## src/rtl/slot_pkg.sv

```systemverilog
// Shared definitions for SlotArr users: slot status codes, sequencer states
// and default field widths.
package slot_pkg;

  localparam int unsigned INDEX_WIDTH_DEF    = 3;
  localparam int unsigned SRC_ADDR_WIDTH_DEF = 32;
  localparam int unsigned SRC_SIZE_WIDTH_DEF = 26;
  localparam int unsigned DST_ADDR_WIDTH_DEF = 32;
  localparam int unsigned DST_SIZE_WIDTH_DEF = 26;
  localparam int unsigned STATUS_WIDTH_DEF   = 2;
  localparam int unsigned PROFILE_WIDTH_DEF  = 32;

  typedef enum logic [1:0] {
    SLOT_EMPTY = 2'd0,
    SLOT_READY = 2'd1,
    SLOT_DONE  = 2'd2,
    SLOT_ERROR = 2'd3
  } slot_status_e;

  typedef enum logic [2:0] {
    S_IDLE,
    S_FETCH,
    S_ISSUE,
    S_WAIT,
    S_WB,
    S_NEXT,
    S_FIN
  } seq_state_e;

endpackage

```

## src/rtl/slot_sequencer.sv

```systemverilog
// Walks a slot range in SlotArr, issues one DMA command per READY slot and
// writes back completion status plus a cycle-count profile.
module slot_sequencer
  import slot_pkg::*;
#(
  parameter int unsigned INDEX_WIDTH    = INDEX_WIDTH_DEF,
  parameter int unsigned SRC_ADDR_WIDTH = SRC_ADDR_WIDTH_DEF,
  parameter int unsigned SRC_SIZE_WIDTH = SRC_SIZE_WIDTH_DEF,
  parameter int unsigned DST_ADDR_WIDTH = DST_ADDR_WIDTH_DEF,
  parameter int unsigned DST_SIZE_WIDTH = DST_SIZE_WIDTH_DEF,
  parameter int unsigned STATUS_WIDTH   = STATUS_WIDTH_DEF,
  parameter int unsigned PROFILE_WIDTH  = PROFILE_WIDTH_DEF
) (
  input  logic                      clk,
  input  logic                      reset,
  input  logic                      start,
  input  logic [INDEX_WIDTH-1:0]    first_idx,
  input  logic [INDEX_WIDTH-1:0]    last_idx,
  input  logic                      abort,
  output logic                      busy,
  output logic                      seq_done,
  output logic                      seq_err,
  output logic [INDEX_WIDTH-1:0]    rd_index,
  input  logic [SRC_ADDR_WIDTH-1:0] rd_src_addr,
  input  logic [SRC_SIZE_WIDTH-1:0] rd_src_size,
  input  logic [DST_ADDR_WIDTH-1:0] rd_des_addr,
  input  logic [DST_SIZE_WIDTH-1:0] rd_des_size,
  input  logic [STATUS_WIDTH-1:0]   rd_status,
  output logic [INDEX_WIDTH-1:0]    wr_index,
  output logic [STATUS_WIDTH-1:0]   wr_status,
  output logic                      set_status,
  output logic [PROFILE_WIDTH-1:0]  wr_profile,
  output logic                      set_profile,
  output logic                      cmd_valid,
  input  logic                      cmd_ready,
  output logic [SRC_ADDR_WIDTH-1:0] cmd_src_addr,
  output logic [SRC_SIZE_WIDTH-1:0] cmd_src_size,
  output logic [DST_ADDR_WIDTH-1:0] cmd_des_addr,
  output logic [DST_SIZE_WIDTH-1:0] cmd_des_size,
  input  logic                      dma_done,
  input  logic                      dma_err
);

  seq_state_e                state_q;
  logic [INDEX_WIDTH-1:0]    cur_q, last_q, cur_d;
  logic                      abort_pend_q;
  logic                      failed_q;
  logic [PROFILE_WIDTH-1:0]  prof_q, prof_d;

  logic                      seq_done_q, seq_err_q;
  logic [INDEX_WIDTH-1:0]    rd_index_q, wr_index_q;
  logic [STATUS_WIDTH-1:0]   wr_status_q;
  logic                      set_status_q, set_profile_q;
  logic [PROFILE_WIDTH-1:0]  wr_profile_q;
  logic                      cmd_valid_q;
  logic [SRC_ADDR_WIDTH-1:0] cmd_src_addr_q;
  logic [SRC_SIZE_WIDTH-1:0] cmd_src_size_q;
  logic [DST_ADDR_WIDTH-1:0] cmd_des_addr_q;
  logic [DST_SIZE_WIDTH-1:0] cmd_des_size_q;

  // Index wraps naturally modulo 2**INDEX_WIDTH; profile counter saturates.
  always_comb begin
    cur_d  = cur_q + INDEX_WIDTH'(1);
    prof_d = (&prof_q) ? prof_q : prof_q + PROFILE_WIDTH'(1);
  end

  always_ff @(posedge clk or posedge reset) begin
    if (reset) begin
      state_q        <= S_IDLE;
      cur_q          <= '0;
      last_q         <= '0;
      abort_pend_q   <= 1'b0;
      failed_q       <= 1'b0;
      prof_q         <= '0;
      seq_done_q     <= 1'b0;
      seq_err_q      <= 1'b0;
      rd_index_q     <= '0;
      wr_index_q     <= '0;
      wr_status_q    <= '0;
      set_status_q   <= 1'b0;
      wr_profile_q   <= '0;
      set_profile_q  <= 1'b0;
      cmd_valid_q    <= 1'b0;
      cmd_src_addr_q <= '0;
      cmd_src_size_q <= '0;
      cmd_des_addr_q <= '0;
      cmd_des_size_q <= '0;
    end else begin
      seq_done_q    <= 1'b0;
      set_status_q  <= 1'b0;
      set_profile_q <= 1'b0;
      if (state_q != S_IDLE && abort) abort_pend_q <= 1'b1;

      unique case (state_q)
        S_IDLE: begin
          abort_pend_q <= 1'b0;
          if (start) begin
            cur_q      <= first_idx;
            last_q     <= last_idx;
            rd_index_q <= first_idx;
            seq_err_q  <= 1'b0;
            state_q    <= S_FETCH;
          end
        end
        S_FETCH: begin
          if (rd_status == STATUS_WIDTH'(SLOT_READY)) begin
            cmd_src_addr_q <= rd_src_addr;
            cmd_src_size_q <= rd_src_size;
            cmd_des_addr_q <= rd_des_addr;
            cmd_des_size_q <= rd_des_size;
            cmd_valid_q    <= 1'b1;
            state_q        <= S_ISSUE;
          end else begin
            state_q <= S_NEXT;
          end
        end
        S_ISSUE: begin
          if (cmd_ready) begin
            cmd_valid_q <= 1'b0;
            prof_q      <= '0;
            state_q     <= S_WAIT;
          end
        end
        S_WAIT: begin
          prof_q <= prof_d;
          // The completing cycle is counted too, so the written profile is prof_d.
          if (dma_err || dma_done) begin
            wr_index_q    <= cur_q;
            wr_status_q   <= dma_err ? STATUS_WIDTH'(SLOT_ERROR) : STATUS_WIDTH'(SLOT_DONE);
            wr_profile_q  <= prof_d;
            set_status_q  <= 1'b1;
            set_profile_q <= 1'b1;
            failed_q      <= dma_err;
            state_q       <= S_WB;
          end
        end
        S_WB: begin
          if (failed_q) begin
            seq_err_q  <= 1'b1;
            seq_done_q <= 1'b1;
            state_q    <= S_FIN;
          end else begin
            state_q <= S_NEXT;
          end
        end
        S_NEXT: begin
          if (cur_q == last_q || abort_pend_q) begin
            seq_done_q <= 1'b1;
            state_q    <= S_FIN;
          end else begin
            cur_q      <= cur_d;
            rd_index_q <= cur_d;
            state_q    <= S_FETCH;
          end
        end
        S_FIN: begin
          state_q <= S_IDLE;
        end
        default: state_q <= S_IDLE;
      endcase
    end
  end

  assign busy         = (state_q != S_IDLE);
  assign seq_done     = seq_done_q;
  assign seq_err      = seq_err_q;
  assign rd_index     = rd_index_q;
  assign wr_index     = wr_index_q;
  assign wr_status    = wr_status_q;
  assign set_status   = set_status_q;
  assign wr_profile   = wr_profile_q;
  assign set_profile  = set_profile_q;
  assign cmd_valid    = cmd_valid_q;
  assign cmd_src_addr = cmd_src_addr_q;
  assign cmd_src_size = cmd_src_size_q;
  assign cmd_des_addr = cmd_des_addr_q;
  assign cmd_des_size = cmd_des_size_q;

endmodule

```

## config.mk

```make
export PLATFORM = asap7
export DESIGN_NAME = slot_sequencer
export DESIGN_NICKNAME = d
export VERILOG_FILES = /design/src/rtl/slot_pkg.sv /design/src/rtl/slot_sequencer.sv
export SDC_FILE = /design/constraint.sdc
export NUM_CORES = 1
export LEC_CHECK = 0
export CELL_PAD_IN_SITES_DETAIL_PLACEMENT = 1
export CELL_PAD_IN_SITES_GLOBAL_PLACEMENT = 1
export CORE_MARGIN = 1
export CORE_UTILIZATION = 25
export CORNER = BC
export CTS_CLUSTER_DIAMETER = 8
export DETAILED_ROUTE_END_ITERATION = 8
export DONT_BUFFER_PORTS = 1
export PLACE_DENSITY = 0.58
export SLEW_MARGIN = 25
export SYNTH_ARGS = -nofsm -noshare
export SYNTH_HDL_FRONTEND = slang
export SYNTH_SLANG_ARGS = --single-unit
```

## constraint.sdc

```tcl
# times in ps, capacitances in fF
create_clock -name clk -period 882 [get_ports clk]
set_input_delay 44.1 -clock clk [delete_from_list [all_inputs] [get_ports clk]]
set_output_delay 44.1 -clock clk [all_outputs]
set_load 1 [all_outputs]
```

## asap7_excerpts/config.mk

```make
# Some lines of asap7/config.mk
# The design's config.mk overrides what is set with ?=.
export DONT_USE_CELLS          = *x1p*_ASAP7* *xp*_ASAP7*
export DONT_USE_CELLS          += SDF* ICG*
export IO_PLACER_H             ?= M4
export IO_PLACER_V             ?= M5
export PLACE_DENSITY ?= 0.60
export MIN_ROUTING_LAYER       ?= M2
export MIN_CLK_ROUTING_LAYER   ?= M4
export MAX_ROUTING_LAYER       ?= M7
```

## asap7_excerpts/tech.lef

```lef
# Some lines of asap7/lef/asap7_tech_1x_201209.lef
LAYER M2
  TYPE ROUTING ;
  DIRECTION HORIZONTAL ;
  WIDTH 0.018 ;
  PITCH 0.045 0.036 ;
END M2
LAYER M3
  TYPE ROUTING ;
  DIRECTION VERTICAL ;
  PITCH 0.036 ;
  WIDTH 0.018 ;
END M3
LAYER M4
  TYPE ROUTING ;
  DIRECTION HORIZONTAL ;
  PITCH 0.048 ;
  WIDTH 0.024 ;
END M4
LAYER M5
  TYPE ROUTING ;
  DIRECTION VERTICAL ;
  PITCH 0.048 ;
  WIDTH 0.024 ;
END M5
LAYER M6
  TYPE ROUTING ;
  DIRECTION HORIZONTAL ;
  PITCH 0.064 ;
  WIDTH 0.032 ;
END M6
LAYER M7
  TYPE ROUTING ;
  DIRECTION VERTICAL ;
  PITCH 0.064 ;
  WIDTH 0.032 ;
  TYPE ROUTING ;
  DIRECTION VERTICAL ;
END M7
# Some lines of asap7/lef/asap7sc7p5t_28_R_1x_220121a.lef
SITE asap7sc7p5t
  CLASS CORE ;
  SIZE 0.054 BY 0.270 ;
END asap7sc7p5t
```

## asap7_excerpts/setRC.tcl

```tcl
# Some lines of asap7/setRC.tcl
# kohm/um and fF/um, for estimates until the routed wires are extracted.
set_layer_rc -layer M2 -resistance 4.62311E-02 -capacitance 1.84542E-01
set_layer_rc -layer M3 -resistance 3.63251E-02 -capacitance 1.53955E-01
set_layer_rc -layer M4 -resistance 2.03083E-02 -capacitance 1.89434E-01
set_layer_rc -layer M5 -resistance 1.93005E-02 -capacitance 1.71593E-01
set_layer_rc -layer M6 -resistance 1.18619E-02 -capacitance 1.76146E-01
set_layer_rc -layer M7 -resistance 1.25311E-02 -capacitance 1.47030E-01
set_wire_rc -signal -resistance 3.23151E-02 -capacitance 1.73323E-01
set_wire_rc -clock -resistance 5.13971E-02 -capacitance 1.44549E-01
```

## asap7_excerpts/cells.lib

```liberty
/* Excerpt of the cell library that the flow read, with its values unchanged. It holds, for a
   selection of cell families, the type with the most total area after synthesis (run 1). It also
   covers part of the worst setup path after synthesis (run 1). Some of that path's arcs have their
   delay table, with only the index points near the path's slews and loads. Of an arc's conditions,
   only those that set its delay on the path are kept. Units and nominal conditions, the same in
   each file, are given once. Everything else is left out. */
/* asap7/lib/NLDM/asap7sc7p5t_AO_RVT_FF_nldm_211120.lib.gz */
library (asap7sc7p5t_AO_RVT_FF_nldm_211120) {
  delay_model : table_lookup;
  capacitive_load_unit (1,ff);
  leakage_power_unit : "1pW";
  time_unit : "1ps";
  voltage_unit : "1V";
  input_threshold_pct_fall : 50;
  input_threshold_pct_rise : 50;
  nom_temperature : 0;
  nom_voltage : 0.77;
  output_threshold_pct_fall : 50;
  output_threshold_pct_rise : 50;
  slew_lower_threshold_pct_fall : 10;
  slew_lower_threshold_pct_rise : 10;
  slew_upper_threshold_pct_fall : 90;
  slew_upper_threshold_pct_rise : 90;
  operating_conditions (PVT_0P77V_0C) {
    process : 1;
    temperature : 0;
    voltage : 0.77;
  }
  lu_table_template (delay_template_7x7_x1) {
    variable_1 : input_net_transition;
    variable_2 : total_output_net_capacitance;
  }
  cell (AO21x1_ASAP7_75t_R) {
    area : 0.08748;
    leakage_power () {
      value : 82.0151;
    }
    pin (Y) {
      direction : output;
      function : "(A1 * A2) + (B)";
    }
    pin (A1) {
      direction : input;
      capacitance : 0.620008;
    }
    pin (A2) {
      direction : input;
      capacitance : 0.634173;
    }
    pin (B) {
      direction : input;
      capacitance : 0.634463;
    }
  }
  cell (AOI22x1_ASAP7_75t_R) {
    area : 0.1458;
    pin (Y) {
      direction : output;
      function : "(!A1 * !B1) + (!A1 * !B2) + (!A2 * !B1) + (!A2 * !B2)";
      timing () {
        related_pin : "B2";
        timing_sense : negative_unate;
        timing_type : combinational;
        when : "(!A1 * A2 * B1)";
        cell_rise (delay_template_7x7_x1) {
          index_1 ("10, 20");
          index_2 ("0.72, 1.44");
          values ( \
            "9.95373, 11.8858", \
            "11.7373, 13.9748" \
          );
        }
      }
    }
    pin (A1) {
      direction : input;
      capacitance : 1.19891;
    }
    pin (A2) {
      direction : input;
      capacitance : 1.33496;
    }
    pin (B1) {
      direction : input;
      capacitance : 1.10319;
    }
    pin (B2) {
      direction : input;
      capacitance : 1.24856;
    }
  }
}
/* asap7/lib/NLDM/asap7sc7p5t_INVBUF_RVT_FF_nldm_220122.lib.gz */
library (asap7sc7p5t_INVBUF_RVT_FF_nldm_211120) {
  lu_table_template (delay_template_7x7_x1) {
    variable_1 : input_net_transition;
    variable_2 : total_output_net_capacitance;
  }
  cell (BUFx6f_ASAP7_75t_R) {
    area : 0.1458;
    pin (Y) {
      direction : output;
      function : "A";
      timing () {
        related_pin : "A";
        timing_sense : positive_unate;
        timing_type : combinational;
        cell_fall (delay_template_7x7_x1) {
          index_1 ("10, 20");
          index_2 ("2.88, 5.76, 11.52");
          values ( \
            "13.3651, 14.9841, 17.745", \
            "16.4406, 18.0847, 20.795" \
          );
        }
      }
    }
    pin (A) {
      direction : input;
      capacitance : 1.33316;
    }
  }
  cell (INVx1_ASAP7_75t_R) {
    area : 0.04374;
    leakage_power () {
      value : 32.6162;
    }
    pin (Y) {
      direction : output;
      function : "!A";
    }
    pin (A) {
      direction : input;
      capacitance : 0.683716;
    }
  }
}
/* asap7/lib/NLDM/asap7sc7p5t_OA_RVT_FF_nldm_211120.lib.gz */
library (asap7sc7p5t_OA_RVT_FF_nldm_211120) {
  cell (OA21x2_ASAP7_75t_R) {
    area : 0.10206;
    leakage_power () {
      value : 118.393;
    }
    pin (Y) {
      direction : output;
      function : "(A1 * B) + (A2 * B)";
    }
    pin (A1) {
      direction : input;
      capacitance : 0.618357;
    }
    pin (A2) {
      direction : input;
      capacitance : 0.64849;
    }
    pin (B) {
      direction : input;
      capacitance : 0.636321;
    }
  }
}
/* asap7/lib/NLDM/asap7sc7p5t_SIMPLE_RVT_FF_nldm_211120.lib.gz */
library (asap7sc7p5t_SIMPLE_RVT_FF_nldm_250407) {
  lu_table_template (delay_template_7x7) {
    variable_1 : input_net_transition;
    variable_2 : total_output_net_capacitance;
  }
  cell (OR4x2_ASAP7_75t_R) {
    area : 0.11664;
    pin (Y) {
      direction : output;
      function : "(A) + (B) + (C) + (D)";
      timing () {
        related_pin : "D";
        timing_sense : positive_unate;
        timing_type : combinational;
        cell_fall (delay_template_7x7) {
          index_1 ("5, 10, 20");
          index_2 ("2.88, 5.76, 11.52");
          values ( \
            "34.883, 40.1276, 48.715", \
            "35.6892, 40.9294, 49.5161", \
            "37.1541, 42.398, 50.9912" \
          );
        }
      }
    }
    pin (A) {
      direction : input;
      capacitance : 0.656953;
    }
    pin (B) {
      direction : input;
      capacitance : 0.61397;
    }
    pin (C) {
      direction : input;
      capacitance : 0.611683;
    }
    pin (D) {
      direction : input;
      capacitance : 0.629715;
    }
  }
  cell (XNOR2x1_ASAP7_75t_R) {
    area : 0.17496;
    pin (Y) {
      direction : output;
      function : "(A * B) + (!A * !B)";
      timing () {
        related_pin : "B";
        timing_sense : positive_unate;
        timing_type : combinational;
        when : "A";
        cell_fall (delay_template_7x7) {
          index_1 ("5, 10, 20");
          index_2 ("0.72, 1.44, 2.88");
          values ( \
            "12.7984, 14.541, 17.7088", \
            "14.4769, 16.2106, 19.374", \
            "17.4439, 19.1772, 22.3421" \
          );
        }
      }
    }
    pin (A) {
      direction : input;
      capacitance : 1.68122;
    }
    pin (B) {
      direction : input;
      capacitance : 1.69924;
    }
  }
}
/* asap7/lib/NLDM/asap7sc7p5t_SEQ_RVT_FF_nldm_220123.lib */
library (asap7sc7p5t_SEQ_RVT_FF_nldm_220123) {
  lu_table_template (delay_template_7x7) {
    variable_1 : input_net_transition;
    variable_2 : total_output_net_capacitance;
  }
  cell (DFFASRHQNx1_ASAP7_75t_R) {
    area : 0.37908;
    leakage_power () {
      value : 190.671;
    }
    pin (QN) {
      direction : output;
      function : "IQN";
      timing () {
        related_pin : "CLK";
        timing_sense : non_unate;
        timing_type : rising_edge;
        cell_fall (delay_template_7x7) {
          index_1 ("5, 10, 20");
          index_2 ("1.44, 2.88, 5.76, 11.52");
          values ( \
            "40.4407, 46.7566, 56.3899, 71.9257", \
            "41.9779, 48.2945, 57.9249, 73.4601", \
            "44.7739, 51.0991, 60.73, 76.2625" \
          );
        }
      }
    }
    pin (CLK) {
      direction : input;
      capacitance : 0.503152;
    }
    pin (D) {
      direction : input;
      capacitance : 0.623429;
    }
    pin (RESETN) {
      direction : input;
      capacitance : 0.802909;
    }
    pin (SETN) {
      direction : input;
      capacitance : 1.16446;
    }
    ff (IQN,IQNN) {
      clear : "!SETN";
      clocked_on : "CLK";
      next_state : "!D";
      preset : "!RESETN";
    }
  }
}
```

# [After elaboration in Yosys (flattened, before gate mapping)]
# Index checks and enable logic that the tools add are counted.
[word_totals] output_inout_bits=162 ff_bits=200 wordCells=78
[op_classes] n_reduce_logical=19 add_sub_neg=2 n_mux=27 n_eq_ne=13
[ops] operator="$mux 32" count=2
[ops] operator="$pmux 32 s2" count=1
[ops] operator="$add 32x1->32 const B" count=1
[ops] operator="$reduce_and 32->1" count=1
[ops] operator="$mux 3" count=7
[ops] operator="$pmux 3 s6" count=1
[ops] operator="$ne 2x2->1 const B" count=6
[ops] operator="$reduce_and 3->1" count=4
[ops] operator="$mux 1" count=11
[ops] operator="$reduce_bool 2->1" count=5
[ops] operator="$reduce_and 2->1" count=4
[ops] operator="$eq 3x2->1 const B" count=2
[ops] operator="$eq 3x3->1 const B" count=2
[ops] operator="$pmux 1 s2" count=3
[ops] operator="$pmux 3 s2" count=1
[ops] operator="$add 3x1->3 const B" count=1
[ops] operator="$eq 3x1->1 const B" count=1
[ops] operator="$eq 3x3->1" count=1
[ops] operator="$logic_not 3->1" count=1
[ops] operator="$reduce_bool 3->1" count=1
[ops] operator="$eq 2x1->1 const B" count=1
[ops] operator="$logic_or 1x1->1" count=2
[ops] operator="$mux 2" count=1
[ops] operator="$logic_and 1x1->1" count=1

# [Depth between registers and ports, before layout]
# Gate-level depths: netlist (run 1).
[depth] word_depth=4 mapped_depth=8 ltp_nobuf=6

# [Worst setup path before layout (run 1)]
# OpenSTA, ideal clock, no wires.
[synth_path] kind="register to register" from="register prof_q[0]" to="register wr_profile_q[20] (netlist: wr_profile[20])" arrival_time_ps=244.2 required_time_ps=866.5 path_stages_with_launch=9 period_less_slack_ps=259.7 path_buffers=2 setup_slack_ps=622.3 cell_sequence="DFFASRHQNx1 OR5x1 BUFx6f OR3x2 BUFx6f OR4x2 OR3x2 XNOR2x1 AOI22x1"
[synth_between] elab_chain_len=2 elab_cells_between_ends=3
[synth_rtl] element="start: declaration" line_no="slot_sequencer.sv:48" source="logic [PROFILE_WIDTH-1:0] prof_q, prof_d;"
[synth_rtl] element="start signal: assignment" line_no="slot_sequencer.sv:125" source="prof_q <= prof_d;"
[synth_rtl] element="$add 32x1->32 / $reduce_and 32->1 (equally long branches)" line_no="slot_sequencer.sv:64" source="prof_d = (&prof_q) ? prof_q : prof_q + PROFILE_WIDTH'(1);"
[synth_rtl] element="$mux 32 (*)" line_no="slot_sequencer.sv:64"
[synth_rtl] element="end signal: assignment" line_no="slot_sequencer.sv:130" source="wr_profile_q <= prof_d;"
[synth_rtl] element="end: declaration" line_no="slot_sequencer.sv:54" source="logic [PROFILE_WIDTH-1:0] wr_profile_q;"
# Every way passes the cells marked *; elsewhere a longest branch is shown, timed or not.
# A chain may end at the register's enable or synchronous reset.

# [Worst setup path in the final report (run 1)]
[layout_path] from="register state_q[0]" to="register cmd_src_size_q[5] (netlist: cmd_src_size[5])"
[layout_between] elab_chain_len=2
[layout_rtl] element="start: declaration" line_no="slot_sequencer.sv:44" source="seq_state_e state_q;"
[layout_rtl] element="start signal: assignment" line_no="slot_sequencer.sv:69" source="state_q <= S_IDLE;"
[layout_rtl] element="start signal: assignment" line_no="slot_sequencer.sv:102" source="state_q <= S_FETCH;"
[layout_rtl] element="start signal: assignment" line_no="slot_sequencer.sv:112" source="state_q <= S_ISSUE;"
[layout_rtl] element="$eq 3x1->1" line_no="slot_sequencer.sv:94" source="unique case (state_q)"
[layout_rtl] element="$reduce_and 2->1 (no line)"
[layout_rtl] element="end signal: assignment" line_no="slot_sequencer.sv:108" source="cmd_src_size_q <= rd_src_size;"
[layout_rtl] element="end: declaration" line_no="slot_sequencer.sv:57" source="logic [SRC_SIZE_WIDTH-1:0] cmd_src_size_q;"
# No other way between the ends.

# [Cells and area after synthesis (run 1), for the excerpt's cell types]
[synth_cells_by_type] lib_cell="DFFASRHQNx1" count=199 area_um2=75.437
[synth_cells_by_type] lib_cell="OA21x2" count=143 area_um2=14.595
[synth_cells_by_type] lib_cell="AO21x1" count=159 area_um2=13.909
[synth_cells_by_type] lib_cell="INVx1" count=205 area_um2=8.967
[synth_cells_by_type] lib_cell="AOI22x1" count=22 area_um2=3.208
[synth_cells_by_type] lib_cell="XNOR2x1" count=2 area_um2=0.350
[synth_cells_by_type] lib_cell="BUFx6f" count=2 area_um2=0.292
[synth_cells_by_type] lib_cell="OR4x2" count=2 area_um2=0.233
[synth_cells_by_type] lib_cell="types not in the excerpt (29)" count=248 area_um2=25.602
[synth_cells_by_type] lib_cell="all cells" count=982 area_um2=142.592

# [Cell delays on the worst setup path before layout (run 1)]
# OpenSTA, ideal clock, no wires.
[synth_launch] kind="register to register" launch_clock_arrival_ps=0.0
[synth_path_arcs] lib_cell="DFFASRHQNx1" pins="CLK to QN" edges="rise to fall" input_transition_ps=0.0 fanout=7 load_fF=4.79 cell_delay_ps=51.6
[synth_path_arcs] lib_cell="OR5x1" pins="A to Y" edges="fall to fall" input_transition_ps=35.9 fanout=1 load_fF=1.33 cell_delay_ps=35.0
[synth_path_arcs] lib_cell="BUFx6f" pins="A to Y" edges="fall to fall" input_transition_ps=15.0 fanout=8 load_fF=6.00 cell_delay_ps=16.6
[synth_path_arcs] lib_cell="OR3x2" pins="A to Y" edges="fall to fall" input_transition_ps=8.7 fanout=3 load_fF=3.04 cell_delay_ps=26.8
[synth_path_arcs] lib_cell="BUFx6f" pins="A to Y" edges="fall to fall" input_transition_ps=14.3 fanout=10 load_fF=7.48 cell_delay_ps=17.1
[synth_path_arcs] lib_cell="OR4x2" pins="D to Y" edges="fall to fall" input_transition_ps=9.9 fanout=6 load_fF=4.46 cell_delay_ps=38.5
[synth_path_arcs] lib_cell="OR3x2" pins="C to Y" edges="fall to fall" input_transition_ps=20.2 fanout=3 load_fF=3.41 cell_delay_ps=30.8
[synth_path_arcs] lib_cell="XNOR2x1" pins="B to Y" edges="fall to fall" input_transition_ps=15.6 fanout=1 load_fF=1.25 cell_delay_ps=17.4
[synth_path_arcs] lib_cell="AOI22x1" pins="B2 to Y" edges="fall to rise" input_transition_ps=12.5 fanout=1 load_fF=0.62 cell_delay_ps=10.1
[synth_capture] arrival_time_ps=244.2 required_time_ps=866.5 setup_slack_ps=622.3

==> flow_summary.ini, run 1 <==
[run_status]
status = finished, final reports clean

[power_and_ir_drop]
total_power_uw = 1770
clockPowerShare_pct = 20.5
p_int_uw = 1160
p_seq_share_pct = 35.1
switching_share_pct = 34.6
power_leakage_uw = 0.0856
switchingPower_uw = 610
powerDensity_nw_per_um2 = 9430
power_frac_comb_pct = 44.3
peakVddDrop_mv = 2.20

[yosys]
ys_ff_latch = 199
ys_seq_area_share_pct = 52.9
ys_types = 37
netlist_area_um2 = 143
synth_ff_type = DFFASRHQNx1
ys_async_sr_fraction_pct = 100
synth_warnings = 1
synthCells = 982
avgSynthCellArea_um2 = 0.145

[floorplan]
io_pins = 293
start_util_pct = 25.2
die_area_um2 = 670
die_w_um = 25.9
rows = 88
die_h_um = 25.9
core-area_um2 = 566

[sta]
worst_clock_skew_ps = 7.33
fmax_mhz = 2360
drv_slew = 0
period_needed_ps = 423
rsz0062_at_grt = false
tightest_slew_ps = 197
finalWorstSetupSlack_ps = 459
fin_setup_tns_ps = 0
finalSetupViolCount = 0
final.period_utilization_pct = 48.0
hold_viol_final = 0
relSlewSlack_pct = 38.5

[detailed_routing]
vias = 11100
wl_m4_um = 379
drc = 0
first_pass_iters = 6
ant_nets = 0
wl_m3_um = 2110
wl_m2_um = 1440
wl_um = 4150
drtIter0Drc = 240
avgRoutedWirePerCell_um = 2.47
viasPerCell = 6.63

[placement]
pre_cts_slack_ps = 478
place.gp.congestion = 0.547
placed_cells = 1298
port_buffers = 0
place_hpwl_um = 2590

[worst_setup_path]
path_buf_inv = 3
cp-end-kind = register
path_delay_family = simple AND/OR/NAND/NOR gates
crit_fanout = 62
startpoint_type = register
cp.arrival_ps = 470
crit_path_top_delay_cell = NAND2x2
crit_required_ps = 929
crit_type = reg2reg
max_stage_delay_ps = 102
crit_chain = INVx1 > AND3x2 > NAND2x2 > BUFx3 > OA21x2 > BUFx2

[flow_run]
drv_cap = 0

[final_layout]
antenna_cells = 0
syn2layout_area_growth_pct = 31.3
final_cells = 1681
layout-drive-gt1-share_pct = 40.2
final_nets = 1623
fill_cells = 3211

[worst_hold_path]
hp-class = in2reg

[global_routing]
grt_usage_pct = 7.14
grt_pass1_wl_um = 5970
grt_overflow_total = 0
grt_start_max_net_pins = 135
grt_pass1_vias = 10400

[clocking]
cts_buffer_depth = 2
clock_latency_ps = 64
root_buffer = BUFx8
cts_setup_buffers = 0
cts_tree = built
cts.repair.resized = 0
clock-sinks = 199
clk_pin_slew_ps = 12
cts_made_buffers = 17
hold_buffers = 267
htreeDepth = 4
[stage by stage]
step                      hold WS [ps]  utilization (%)  cell area (um2)
after CTS                        -2.39             31.9              181
after global routing              1.58             33.1              187
final                             3.97             33.1              187
after floorplan                   36.0                -              151
after global placement            37.5             26.9              152
after detailed placement          37.7             26.9              152
[routing by layer]
| metal | part of all wire [%] | GRT usage [%] |
|---|---|---|
| M3 | 51 | 14.4 |
| M2 | 35 | 14.3 |
| M6 | 0 | 0 |
| M4 | 9.1 | 3.82 |
| M7 | 0 | 0 |
| M5 | 5.5 | 2.64 |
[worst reg2reg max path, stage by stage (launching register included)]
cell and delay (ps):
DFFASRHQNx1 62, INVx1 26, AND3x2 56, NAND2x2 112, BUFx3 75, OA21x2 64
BUFx2 14
[cell type report]
type / instances / area [um2] / share of cell area, %
Clock inverter: 14 / 3.47 / 1.85
Clock buffer: 18 / 5.48 / 2.93
Inverter: 205 / 9.00 / 4.81
Tie cell: 199 / 8.70 / 4.65
Tap cell: 176 / 5.13 / 2.74
Multi-Input combinational cell: 514 / 53.4 / 28.5
Timing Repair Buffer: 356 / 26.6 / 14.2
Sequential cell: 199 / 75.4 / 40.3
[Yosys cell counts, types with 2 or more instances]
cell type / instances / area share (%)
AO32x1: 6 / 0.49
BUFx3: 2 / 0.12
OR4x2: 2 / 0.16
BUFx6f: 2 / 0.20
BUFx2: 58 / 3.0
INVx1: 205 / 6.3
OR2x2: 12 / 0.74
DFFASRHQNx1: 199 / 53
AO21x1: 159 / 9.8
NAND2x1: 13 / 0.80
OR3x4: 3 / 0.28
OAI21x1: 18 / 1.5
AND2x2: 12 / 0.74
OA22x2: 2 / 0.20
AO221x1: 4 / 0.41
AO22x1: 20 / 1.8
AND3x1: 8 / 0.49
AOI21x1: 10 / 0.82
OR3x2: 4 / 0.29
OA211x2: 7 / 0.57
NOR2x1: 12 / 0.74
OR3x1: 20 / 1.2
OA21x2: 143 / 10
AOI22x1: 22 / 2.2
OR4x1: 3 / 0.21
XOR2x2: 3 / 0.34
XNOR2x2: 20 / 2.2
XNOR2x1: 2 / 0.25
OR5x1: 3 / 0.25
[registers in the layout (all words and copies together), names as in the netlist]
register and flops:
cmd_des_size 26, state_q 3, seq_err 1, wr_profile 32
seq_done 1, cmd_des_addr 32, prof_q 32, rd_index 3
wr_status 2, cmd_src_size 26, abort_pend_q 1, cmd_valid 1
set_profile 1, last_q 3, wr_index 3, cmd_src_addr 32
[final timing paths]
kind / start / to / slack (ps) / cells after the start
max in group asynchronous: reset / cmd_src_size[0] / 659 / 6
hold / removal: cmd_ready / cmd_valid / 4 / 3
setup reg to reg: state_q[0] / cmd_src_size[5] / 459 / 6
setup / recovery: state_q[0] / cmd_src_size[5] / 459 / 6
min in group asynchronous: reset / cmd_src_addr[11] / 18 / 3
hold reg to reg: wr_status[1] / wr_status[1] / 38 / 1
[layout by cell type, fill, tap and decap left out, drive strengths merged, types with 4 or more instances in the layout]
master,synthesis,layout
AOI21,10,10
BUF,63,374
DFFASRHQN,199,199
OAI21,18,18
OR2,13,13
INV,205,210
AO21,159,159
OR4,5,5
TIEHI,1,199
AO22,21,21
CKINVDC,0,9
OA211,7,7
AO32,6,6
AOI22,22,22
AND2,13,13
NOR2,12,12
NAND2,14,14
AND3,8,8
XNOR2,22,22
OR3,27,27
AO221,4,4
OA21,143,143
[power groups by stage]
stage	Clock [uW]	Combinational (uW)	Sequential, uW
after floorplan	0	574	617
after global placement	0	620	625
after detailed placement	0	625	627
after CTS	369	765	620
after global routing	379	823	628
final	363	783	621
[kinds of logic after synthesis]
| kind of cell | synth area share (%) |
|---|---|
| and+or+nand+nor | 6.20 |
| AOI/OAI and AO/OA | 28.4 |
| other | 0.0307 |
| xor gates and xnor gates | 2.83 |
| DFF | 52.9 |
| buffers and inverters | 9.66 |
No activity file was read; power rests on OpenSTA's default activity.
==> run 2: changes to the inputs <==
--- a/config.mk
+++ b/config.mk
@@ -13,7 +13,7 @@
 export CTS_CLUSTER_DIAMETER = 8
 export DETAILED_ROUTE_END_ITERATION = 8
 export DONT_BUFFER_PORTS = 1
-export PLACE_DENSITY = 0.58
+export PLACE_DENSITY = 0.6
 export SLEW_MARGIN = 25
 export SYNTH_ARGS = -nofsm -noshare
 export SYNTH_HDL_FRONTEND = slang
==> constraint.sdc (replaced) <==
# times in ps, capacitances in fF
create_clock -name clk -period 374 [get_ports clk]
set_input_delay 18.7 -clock clk [delete_from_list [all_inputs] [get_ports clk]]
set_output_delay 18.7 -clock clk [all_outputs]
set_load 1 [all_outputs]
==> flow_summary.ini, run 2 (same netlist as run 1, synthesis figures left out) <==
[global_routing]
grt_start_max_net_pins = 66
grt_overflow_total = 0
grt_pass1_vias = 10700
grt_usage_pct = 7.36
grt_pass1_wl_um = 6140

[run_status]
status = finished, final reports clean

[final_layout]
final_nets = 1823
layout_common_cells = 538 x BUFx2, 204 x INVx1, 199 x DFFASRHQNx1, 199 x TIEHIx1, 159 x AO21x1
antenna_cells = 0
syn2layout_area_growth_pct = 41.7
multiInputGateArea_um2 = 53.4
fill_cells = 3337
layout-drive-gt1-share_pct = 47.2
layout_commonest_cell = BUFx2
register_area_um2 = 75.4

[power_and_ir_drop]
power_leakage_uw = 0.0951
p_int_uw = 2840
clockPowerShare_pct = 19.7
peakVddDrop_mv = 5.99
switchingPower_uw = 1510
switching_share_pct = 34.8
power_frac_comb_pct = 46.5
powerDensity_nw_per_um2 = 21500
p_seq_share_pct = 33.8

[clocking]
root_buffer = BUFx8
cts_made_buffers = 17
cts_setup_buffers = 0
hold_buffers = 270
clock-sinks = 199
clk_pin_slew_ps = 15
cts_tree = built
cts.repair.resized = 0
htreeDepth = 4
cts_buffer_depth = 2
clock_latency_ps = 61

[worst_setup_path]
regToRegSetupSlack_ps = 70
cp-end-kind = register
crit_fanout = 18
crit_required_ps = 419
worstSetupEndpoint = wr_profile[6]
startpoint_type = register
rr_worst_depth = 7
r2r_end = wr_profile[6]
crit_type = reg2reg
timing.rr.start = prof_q[0]
crit_start = prof_q[0]
cp.arrival_ps = 349

[detailed_routing]
vias = 12500
drc = 0
drtIter0Drc = 244
wl_um = 4820
avgRoutedWirePerCell_um = 2.56
viasPerCell = 6.65
first_pass_iters = 4
ant_nets = 0

[sta]
period_needed_ps = 304
hold_ws_ps = 2.65
worst_clock_skew_ps = 5.80
rsz0062_at_grt = false
drv_slew = 0
final.period_utilization_pct = 81.4
tightest_slew_ps = 166
relSlewSlack_pct = 48.0
hold_viol_final = 0
finalSetupViolCount = 0
fmax_mhz = 3290
fin_setup_tns_ps = 0

[floorplan]
die_w_um = 25.9
die_area_um2 = 670
io_pins = 293
start_util_pct = 25.2
die_h_um = 25.9
core-area_um2 = 566
rows = 88

[placement]
place.gp.congestion = 0.566
port_buffers = 0
place_hpwl_um = 2710

[worst_hold_path]
hp-class = in2reg

[flow_run]
drv_cap = 0
[run 2: cell types whose count changed in the layout (fill, tap and decap cells not counted), sizes merged]
cell / before / now
INV: 210 / 209
BUF: 374 / 574
CKINVDC: 9 / 10
[run 2: how the worst min path moves through the flow]
stage                       endpoint  slack (ps)            start  cells past startpoint
finish               cmd_des_size[9]           3   rd_des_size[9]                      5
global route        cmd_des_addr[25]          -2  rd_des_addr[25]                      5
CTS                 cmd_src_addr[17]         -31  rd_src_addr[17]                      3
detailed placement         cmd_valid          16        cmd_ready                      1
global placement           cmd_valid          17        cmd_ready                      1
floorplan                  cmd_valid          14        cmd_ready                      1
[run 2: metal layers]
| metal | global-route usage [%] | vias to the layer above | wire, um |
|---|---|---|---|
| M7 | 0 | - | 0 |
| M6 | 0 | 0 | 0 |
| M5 | 2.78 | 0 | 285 |
| M4 | 3.09 | 265 | 407 |
| M3 | 15.2 | 813 | 2480 |
| M2 | 14.9 | 7000 | 1650 |
| M1 | - | 4433 | - |
[run 2: critical path: stages, from the launching register on]
cell,delay (ps)
DFFASRHQNx1,57
OR5x1,53
OR3x2,47
NOR2x1,34
NAND2x2,9
BUFx3,33
OA211x2,40
AOI21x1,10
[run 2: area by class of cell]
class	count	area share [%]
tap	176	2.54
clock inverter	14	1.83
multi-input combinational	514	26.4
sequential	199	37.3
inverter	205	4.46
tie	199	4.31
timing repair buffer	556	20.4
clock buffer	18	2.71
[run 2: power by group through the flow]
stage / logic [uW] / registers, uW / clock network, uW
2_1_floorplan: 1350 / 1450 / 0
3_3_place_gp: 1480 / 1480 / 0
3_5_place_dp: 1490 / 1480 / 0
4_1_cts: 1850 / 1460 / 874
5_1_grt: 2120 / 1490 / 893
6_report: 2020 / 1470 / 858
[run 2: stage by stage]
step	utilization (%)	power, uW	cells	worst slack (ps)	area (um2)
finish	35.7	4350	1881	69.7	202
global route	35.7	4500	1881	57.8	202
CTS	32.3	4190	1613	69.1	183
detailed placement	27.2	2970	1311	75.3	154
global placement	27.2	2960	1311	76.4	154
floorplan	-	2800	1180	114	151
==> run 3: changes to the inputs <==
--- a/config.mk
+++ b/config.mk
@@ -5,6 +5,7 @@
 export SDC_FILE = /design/constraint.sdc
 export NUM_CORES = 1
 export LEC_CHECK = 0
+export ABC_AREA = 1
 export CELL_PAD_IN_SITES_DETAIL_PLACEMENT = 1
 export CELL_PAD_IN_SITES_GLOBAL_PLACEMENT = 1
 export CORE_MARGIN = 1
@@ -13,7 +14,7 @@
 export CTS_CLUSTER_DIAMETER = 8
 export DETAILED_ROUTE_END_ITERATION = 8
 export DONT_BUFFER_PORTS = 1
-export PLACE_DENSITY = 0.6
+export PLACE_DENSITY = 0.58
 export SLEW_MARGIN = 25
 export SYNTH_ARGS = -nofsm -noshare
 export SYNTH_HDL_FRONTEND = slang
==> constraint.sdc (replaced) <==
# times in ps, capacitances in fF
create_clock -name clk -period 280 [get_ports clk]
set_input_delay 14 -clock clk [delete_from_list [all_inputs] [get_ports clk]]
set_output_delay 14 -clock clk [all_outputs]
set_load 1 [all_outputs]
==> flow_summary.ini, run 3 <==
[placement]
pre_cts_slack_ps = 45.3
port_buffers = 0
place_hpwl_um = 2670
placed_cells = 1379
place.gp.congestion = 0.558

[worst_setup_path]
cp.depth = 9
path_delay_family = buffers and inverters
startpoint_type = register
cpMostUsedCell = BUFx2
crit_type = reg2reg
crit_path_top_delay_cell = DFFASRHQNx1
rr_worst_depth = 9
cp-end-kind = register
cp.arrival_ps = 340
max_stage_delay_ps = 53
crit_fanout = 101
crit_required_ps = 341
path_buf_inv = 5
crit_chain = INVx2 > OR3x2 > NOR2x2 > BUFx24 > NOR2x2 > AO21x1 > BUFx2 > BUFx2 > BUFx2

[yosys]
ys_seq_area_share_pct = 52.1
synth_ff_type = DFFASRHQNx1
ys_ff_latch = 199
yosysMostFrequentCell = NOR2x1
netlist_area_um2 = 145
synth.top_cell.area_share_pct = 52.1
yosys-top-cells-count = 204 x NOR2x1, 199 x DFFASRHQNx1, 195 x INVx1
avgSynthCellArea_um2 = 0.140
ys_types = 29
synthCells = 1032
synth_warnings = 1
yosysTopAreaCell = DFFASRHQNx1
synthTopCellsByArea = DFFASRHQNx1 52%, NOR2x1 12%, AO21x1 7.6%
ys_async_sr_fraction_pct = 100

[power_and_ir_drop]
p_int_uw = 3810
powerDensity_nw_per_um2 = 28500
power_leakage_uw = 0.100
p_seq_share_pct = 34.8
switchingPower_uw = 2230
power_frac_comb_pct = 46.2
clockPowerShare_pct = 19.0
switching_share_pct = 36.9
peakVddDrop_mv = 6.45

[detailed_routing]
drtIter0Drc = 240
ant_nets = 0
first_pass_iters = 4
drc = 0
wl_um = 4640
viasPerCell = 6.00
vias = 12200
avgRoutedWirePerCell_um = 2.27

[sta]
relSlewSlack_pct = 34.8
period_needed_ps = 280
finalWorstSetupSlack_ps = 0.237
finalSetupViolCount = 0
fmax_mhz = 3570
hold_ws_ps = -21.4
hold_viol_final = 6
worst_clock_skew_ps = 7.76
tightest_slew_ps = 209
drv_slew = 0
final.period_utilization_pct = 99.9

[global_routing]
grt_usage_pct = 6.82
grt_pass1_wl_um = 5740
grt_start_max_net_pins = 102
grt_overflow_total = 0
grt_pass1_vias = 10200

[floorplan]
io_pins = 293
start_util_pct = 25.4
die_area_um2 = 680
die_h_um = 26.1
core-area_um2 = 571
die_w_um = 26.1
rows = 88

[final_layout]
layout-drive-gt1-share_pct = 40.1
final_cells = 2038
layout_commonest_cell = BUFx2
syn2layout_area_growth_pct = 46.4
final_nets = 1980
antenna_cells = 0
layout_common_cells = 625 x BUFx2, 200 x NOR2x1, 199 x DFFASRHQNx1, 199 x TIEHIx1, 193 x INVx1

[clocking]
cts_buffer_depth = 2
clk_pin_slew_ps = 12
clock-sinks = 199
cts_made_buffers = 17
cts_tree = built
clock_latency_ps = 65
htreeDepth = 4
root_buffer = BUFx8

[run_status]
status = finished, violations left
violations = hold timing

[worst_hold_path]
hold_depth = 3
hp-class = in2reg

[flow_run]
drv_cap = 0
run 3: changes by cell type after synthesis, moves of 10 or more:
cell / before / now
OR3x1: 20 / 1
OR2x2: 12 / 30
AOI21x1: 10 / 53
NOR2x1: 12 / 204
OA21x2: 143 / 5
BUFx2: 58 / 40
AO22x1: 20 / 0
OAI21x1: 18 / 63
NAND2x1: 13 / 68
INVx1: 205 / 195
XNOR2x2: 20 / 4
AO21x1: 159 / 126
AOI22x1: 22 / 1
run 3: stage by stage:
step | area (um2) | utilization [%] | setup TNS, ps | total power [uW]
floorplan | 154 | - | 0 | 3640
global placement | 157 | 27.6 | 0 | 3870
detailed placement | 157 | 27.6 | 0 | 3880
CTS | 187 | 32.7 | 0 | 5530
global route | 212 | 37.2 | -11.4 | 6270
finish | 212 | 37.2 | 0 | 6040
run 3: logic make-up (layout without fill, tap and decap cells):
group	Yosys count	in the layout	synth area share [%]
buf+inv	242	874	8.62
xor+xnor	12	12	1.33
other cells	1	199	0.0302
compound gates	251	251	17.7
simple gates	327	327	20.3
flops	199	199	52.1
run 3: worst paths after layout:
kind                               start          endpoint  slack, ps
max reg2reg                   state_q[1]   cmd_src_size[5]        0.2
max in group asynchronous          reset  cmd_des_size[13]        191
min in group asynchronous          reset  cmd_src_addr[17]         -3
max                           state_q[1]   cmd_src_size[5]        0.2
min                                abort      abort_pend_q        -21
min reg2reg                wr_profile[7]     wr_profile[7]         39
run 3: worst register-to-register path, delay by kind of cell (launching register included):
kind,cells,stage delay [ps]
AOI/OAI and AO/OA,1,21
DFF,1,53
buffers and inverters,5,81
and+or+nand+nor,3,125
run 3: timing repair:
| action | 4_1_cts | 5_1_grt |
|---|---|---|
| hold buffers | 283 | 342 |
| setup buffers | 0 | 2 |
| setup endpoints to repair | 0 | 2 |
| hold endpoints to repair | 212 | 119 |
| resized for setup | 0 | 4 |
run 3: layout make-up:
type / instances / area, um2
fillers: 3478 / 359
inverters: 196 / 8.65
multi-input cells: 590 / 57.2
well taps: 176 / 5.13
clock inverters: 14 / 3.47
flip-flops and latches: 199 / 75.4
repair buffers: 646 / 48.1
clock buffers: 18 / 5.54
tie cells: 199 / 8.70
run 3: routing by layer:
layer | wire [um] | GRT usage, % | vias to the layer above | share of wire (%)
M6 | 0 | 0 | 0 | 0
M4 | 402 | 2.97 | 208 | 8.7
M3 | 2340 | 13.3 | 720 | 51
M7 | 0 | 0 | - | 0
M5 | 234 | 2.78 | 0 | 5.0
M2 | 1660 | 14.6 | 6741 | 36
M1 | - | - | 4568 | -
run 3: power groups by stage:
| stage | clock network, uW | registers [uW] | logic, uW |
|---|---|---|---|
| 2_1_floorplan | 0 | 2050 | 1580 |
| 3_3_place_gp | 0 | 2100 | 1770 |
| 3_5_place_dp | 0 | 2100 | 1780 |
| 4_1_cts | 1170 | 2080 | 2280 |
| 5_1_grt | 1200 | 2130 | 2940 |
| 6_report | 1150 | 2100 | 2790 |
